File: config.mk
export PLATFORM = asap7
export DESIGN_NAME = cordic_rr_scheduler
export DESIGN_NICKNAME = d
export VERILOG_FILES = /design/src/rtl/cordic_rr_scheduler.sv
export SDC_FILE = /design/constraint.sdc
export NUM_CORES = 1
export LEC_CHECK = 0
export ABC_AREA = 1
export BUFFER_PORTS_ARGS = -buffer_cell BUFx4_ASAP7_75t_R
export CAP_MARGIN = 20
export CORE_UTILIZATION = 30
export CORNER = TC
export DETAILED_ROUTE_END_ITERATION = 10
export PLACE_DENSITY = 0.53
export SYNTH_ARGS = -nofsm -noshare
export SYNTH_HDL_FRONTEND = slang
export SYNTH_SLANG_ARGS = --single-unit
File: constraint.sdc
# times in ps, capacitances in fF
create_clock -name clock -period 300 [get_ports clock]
set_input_delay 30 -clock clock [delete_from_list [all_inputs] [get_ports clock]]
set_output_delay 30 -clock clock [all_outputs]
set_load 3 [all_outputs]
File: src/rtl/cordic_rr_scheduler.sv
// Round-robin front end for one shared fixed-latency cosine CORDIC core.
// A tag pipe follows each operand through the core so that its result goes back to the requester that issued it.
module cordic_rr_scheduler #(
   parameter int unsigned NUM_REQ = 2,
   parameter int unsigned LATENCY = 14,
   parameter int unsigned DATA_W  = 32
) (
   input  logic                          clock,
   input  logic                          reset,
   input  logic [NUM_REQ-1:0]            req_valid,
   output logic [NUM_REQ-1:0]            req_ready,
   input  logic [NUM_REQ*DATA_W-1:0]     req_data,
   output logic [NUM_REQ-1:0]            rsp_valid,
   input  logic [NUM_REQ-1:0]            rsp_ready,
   output logic [DATA_W-1:0]             rsp_data,
   output logic                          cordic_aclr,
   output logic                          cordic_clk_en,
   output logic [DATA_W-1:0]             cordic_dataa,
   input  logic [DATA_W-1:0]             cordic_result,
   output logic [$clog2(LATENCY+2)-1:0]  in_flight
);

   localparam int unsigned TAG_W = (NUM_REQ > 1) ? $clog2(NUM_REQ) : 1;
   localparam int unsigned DEPTH = LATENCY + 1;
   localparam int unsigned IF_W  = $clog2(LATENCY + 2);

   logic [TAG_W-1:0] ptr;
   logic [DEPTH-1:0] pipe_v;
   logic [TAG_W-1:0] pipe_tag [DEPTH];
   logic             out_valid;
   logic [TAG_W-1:0] out_tag;
   logic             stall;
   logic             deliver;
   logic             accept;
   logic             any_grant;
   logic [TAG_W-1:0] grant;
   int unsigned      idx;

   assign out_valid     = pipe_v[DEPTH-1];
   assign out_tag       = pipe_tag[DEPTH-1];
   assign stall         = out_valid & ~rsp_ready[out_tag];
   assign deliver       = out_valid & rsp_ready[out_tag];
   assign accept        = any_grant & ~stall & ~reset;
   assign cordic_aclr   = reset;
   assign cordic_clk_en = ~stall;
   assign rsp_data      = cordic_result;

   // Search starts one past the last granted requester
   always_comb begin
      any_grant = 1'b0;
      grant     = '0;
      idx       = 0;
      for (int unsigned k = 1; k <= NUM_REQ; k++) begin
         idx = (32'(ptr) + k) % NUM_REQ;
         if (!any_grant && req_valid[TAG_W'(idx)]) begin
            any_grant = 1'b1;
            grant     = TAG_W'(idx);
         end
      end
   end

   always_comb begin
      req_ready = '0;
      if (accept) req_ready[grant] = 1'b1;
   end

   always_comb begin
      rsp_valid          = '0;
      rsp_valid[out_tag] = out_valid;
   end

   // Tag pipe, operand register and pointer all freeze together with the core
   always_ff @(posedge clock) begin
      if (reset) begin
         ptr          <= '0;
         pipe_v       <= '0;
         cordic_dataa <= '0;
         in_flight    <= '0;
         for (int unsigned k = 0; k < DEPTH; k++) pipe_tag[k] <= '0;
      end else begin
         if (!stall) begin
            pipe_v      <= {pipe_v[DEPTH-2:0], accept};
            pipe_tag[0] <= accept ? grant : '0;
            for (int unsigned k = 1; k < DEPTH; k++) pipe_tag[k] <= pipe_tag[k-1];
            if (accept) begin
               ptr          <= grant;
               cordic_dataa <= req_data[32'(grant)*DATA_W +: DATA_W];
            end
         end
         in_flight <= in_flight + IF_W'(accept) - IF_W'(deliver);
      end
   end

endmodule

* Word level (Yosys, flattened, before mapping)
Memory sizes are Yosys's and may differ from the RTL's.
Index checks and enable logic that the tools add are counted.
** Word-level totals
- Memories kept :: 1
- RAM bits :: 15
- Output and inout port bits :: 74
- Logic and storage cells :: 80
- Register bits :: 52
- Input bits :: 102
** Operators by class
- $add $sub $neg :: 4
- Reduce and logical (&&, ||, !) cells :: 5
- Order comparisons :: 6
- Muxes and demuxes :: 36
- Shift-type cells :: 1
- Bitwise logic cells :: 23
** Memories
- pipe_tag :: depth 15, bits a word 1, rd ports 15, clocked after Yosys merged registers in 0, write ports 15, RTL line 29 : logic [TAG_W-1:0] pipe_tag [DEPTH];
** Operators with widths (number)
- $shiftx 64x7->32 :: 1
- $mux 1 :: 33
- $or 1x1->1 :: 15
- $lt 1x2->1 const B :: 4
- $add 4x1->4 :: 1
- $and 1x1->1 :: 4
- $sub 4x1->4 :: 1
- $logic_and 1x1->1 :: 3
- $not 1->1 :: 3
- $add 1x1->1 const B :: 2
- $and 2x2->2 :: 1
- $demux 1 s1 :: 2
- $ge 1x1->1 const B :: 2
- $mux 2 :: 1
- $reduce_and 2->1 :: 1
- $logic_not 1->1 :: 1

* Longest topological paths before layout
- Depth after elaboration :: 12
- Depth in mapped cells :: 10
- Mapped depth without buffers :: 9

* Worst setup path after synthesis
No wires, ideal clock.
- Path type :: register -> register
- From :: memory pipe_tag[1][6] (netlist name)
- To :: register in_flight[2]
- Data required time :: 279.7 ps
- Library setup time :: 20.3 ps
- Arrival :: 259.6 ps
- Slack :: 20.1 ps
- Cell stages (with the launch flop) :: 9
- Buffers on the path :: 0
- Clock period less this slack :: 279.9 ps
- Cell sequence :: DFFHQNx1 -> INVx3 -> NAND2x2 -> NAND2x2 -> AOI211x1 -> OAI21x1 -> FAx1 -> OR2x2 -> AND3x1
** RTL lines
- from (decl) :: RTL line 29
- to (signal assigned) :: RTL line 90 : in_flight <= in_flight + IF_W'(accept) - IF_W'(deliver);
- to (decl) :: RTL line 20 : output logic [$clog2(LATENCY+2)-1:0] in_flight

==> flow_summary.yaml <==
run_status:
  status: "finished clean"
cts:
  htree_levels: 3
  cts_buffer_depth: 2
  clk_latency_ps: 62
  root_buffer: "BUFx4"
  clock-sinks: 67
  cts_tree: "built"
  clk_pin_slew_worst_paths_ps: 23
  cts_buffers: 9
die:
  design.core.area_sq_um: 156.3
  die_h_microns: 14.65
  initial_core_util_pct: 30.71
  dieArea_sq_um: 214.5
  num_rows: 46
  io_pins: 176
  die_w_microns: 14.65
power:
  totalPowerFinal_uw: 679.6
  p_per_area_nw_per_um2: 10720
  switching_power_uw: 168.4
  power_frac_clock_pct: 35.6
  comb_power_share_pct: 22.4
  pwr-share-seq_pct: 42.0
  netSwitchingFraction_pct: 24.79
  internal-power_uw: 511.1
  vdd_drop_max_uv: 3427
  p_leak_uw: 0.05946
synth:
  ys_async_sr_fraction_pct: 0
  synthCells: 373
  synth_cell_types: 29
  yosys-top-cells-area: "DFFHQNx1, AO22x1, OA21x2, BUFx2, INVx1"
  synth.yosys.warnings: 2
  ys.flop_type: "DFFHQNx1"
  avgSynthCellArea_sq_um: 0.1286
  synth_top_area_cell: "DFFHQNx1"
  syn-cell-area_sq_um: 47.98
  synth_nets: 476
  yosysSeqAreaShare_pct: 40.72
  ys_ff_latch: 67
  yosysMostFrequentCell: "INVx1"
  synth_top_cell_area_share_pct: 40.72
  synth_commonest_cells: "INVx1, DFFHQNx1, BUFx2"
final_layout:
  final_nets: 593
  fillerInstances: 801
  syn_to_final_growth_pct: 32.06
  n_antenna_cell: 0
  final_core_util_pct: 40.55
  finalNonFillerCells: 587
  drive_gt1_share_pct: 51.31
  regArea_sq_um: 19.54
  multi_input_area_sq_um: 20.12
route:
  drc: 0
  via_per_inst: 5.760
  ant_nets: 0
  drt-initial-drc-count: 47
  routed_wl_microns: 979
  vias: 3381
  wl_per_cell_microns: 1.668
  dr.pass1.iters: 3
sta:
  hold_viol_final: 0
  tightest_slew_ps: 80.14
  period_needed_ps: 292.5
  fin_skew_ps: 3.658
  rsz0062_at_grt: "true"
  tns_ps: 0
  finalSetupViolations: 0
  fmax_ghz: 3.419
  max_slew_margin_pct: 74.95
  drv_slew: 0
  layout_worst_path_cycle_share_pct: 97.49
critical_path:
  slowest_delay_ps: 68
  cp-start-kind: "register"
  path_max_fanout: 5
  required_ps: 270
  crit_chain: "INVx3 > NAND2x2 > NAND2x2 > NAND2x2 > AND3x4 > AND2x6 > BUFx6f"
  crit_slowest_cell: "DFFHQNx1"
  critPathArrivalTime_ps: 262
  reg2reg_depth: 10
  crit_type: "reg -> out"
  path_common_cell: "NAND2x2"
  cp-end-kind: "output port"
global_route:
  grt_pass1_wl_microns: 1614
  gr-max-usage-layer: "M2"
  grt_pass1_vias: 3482
  grt_max_degree: 34
  use_m3_pct: 10.86
  m4_usage_pct: 3.090
  grt_overflow: 0
  globalRoutem2Util_pct: 12.37
  track_usage_pct: 5.925
place:
  dpl.hpwl_microns: 719.2
  gp_congestion: 0.5204
  port_buffers: 111
  dp_cells: 533
hold_path:
  hold_depth: 4
  hold_path.class: "in -> reg"
flow_run:
  drv_cap: 0
==> stage by stage <==
stage / setup slack [ps] / hold slack [ps] / cell area [sq um]
4_1_cts: 0.2168 / 9.835 / 63.35
3_3_place_gp: 27.25 / 60.06 / 58.10
6_report: 7.535 / 12.19 / 63.36
3_5_place_dp: 23.54 / 60.06 / 58.10
5_1_grt: -2.306 / 8.592 / 63.36
2_1_floorplan: 20.08 / 37.21 / 47.98
==> placed cells by master (no fill, tap or decap) <==
cell type,instances
OR3x1,1
FAx1,1
NAND2x2,12
BUFx6f,3
DFFHQNx1,67
AOI22x1,15
XNOR2x2,2
INVx1,70
OA21x2,34
INVx3,3
BUFx4,119
OR2x2,1
AND3x4,1
BUFx2,32
INVx2,2
NOR2x2,1
BUFx10,1
AOI211x1,2
BUFx3,16
AO21x1,21
AND3x1,3
NAND2x1,10
BUFx4f,1
NOR2x1,4
OAI21x1,3
AND2x6,1
AO21x2,1
AND2x2,21
AO22x1,27
BUFx24,2
INVx6,1
AOI21x1,17
==> critical path: cells and delay by family, from the launching register on <==
kind	cells	cell delay, ps
buffers and inverters	2	32
DFF	1	68
and+or+nand+nor	5	99
==> area by class of cell <==
cell class                 count  share of cell area, %
multi-input combinational    178                  31.75
clock inverter                 1                 0.1150
clock buffer                  15                  3.566
sequential                    67                  30.83
timing repair buffer         159                  24.07
inverter                      75                  5.430
tap                           92                  4.234
==> logic make-up after synthesis <==
logic type / after synthesis / synth area share (%)
flops: 67 / 40.72
buf+inv: 128 / 17.44
fa+ha+maj: 1 / 0.4254
simple gates: 55 / 11.97
xor+xnor: 2 / 0.6685
compound gates: 120 / 28.78
==> power by group through the flow <==
stage	registers [uW]	logic [uW]	clock network, uW
3_5_place_dp	296	145	0
5_1_grt	286	160	255
2_1_floorplan	296	110	0
3_3_place_gp	296	145	0
4_1_cts	285	154	247
6_report	285	152	242
==> layer usage <==
layer  share of wire, %  wire [microns]  vias to the layer above
M1                    -               -                     1395
M2                   39             384                     1691
M3                   45             438                      161
M4                  9.1              89                      116
M5                  6.5              64                       18
M6                 0.20               2                        0
M7                    0               0                        -
==> what timing repair did <==
action / 4_1_cts / 5_1_grt
endpoints found under the setup margin: 2 / 8
gates cloned: 0 / 0
hold buffers: 30 / 0
pin swaps: 3 / 4
setup buffers: 7 / 2
gates resized for setup: 4 / 2
hold endpoints to repair: 15 / 0
==> flip-flops by register name, summed over array words and instances (netlist names) <==
register      cells
in_flight         4
cordic_dataa     32
pipe_tag         15
ptr               1
pipe_v           15
==> worst paths after layout <==
kind                  start          endpoint  slack (ps)
max          pipe_tag[1][6]      req_ready[0]           8
min            req_data[58]  cordic_dataa[26]          12
min reg2reg  pipe_tag[1][0]    pipe_tag[1][1]          60
max reg2reg  pipe_tag[1][6]  cordic_dataa[28]           8
No activity file was read; power rests on OpenSTA's default activity.
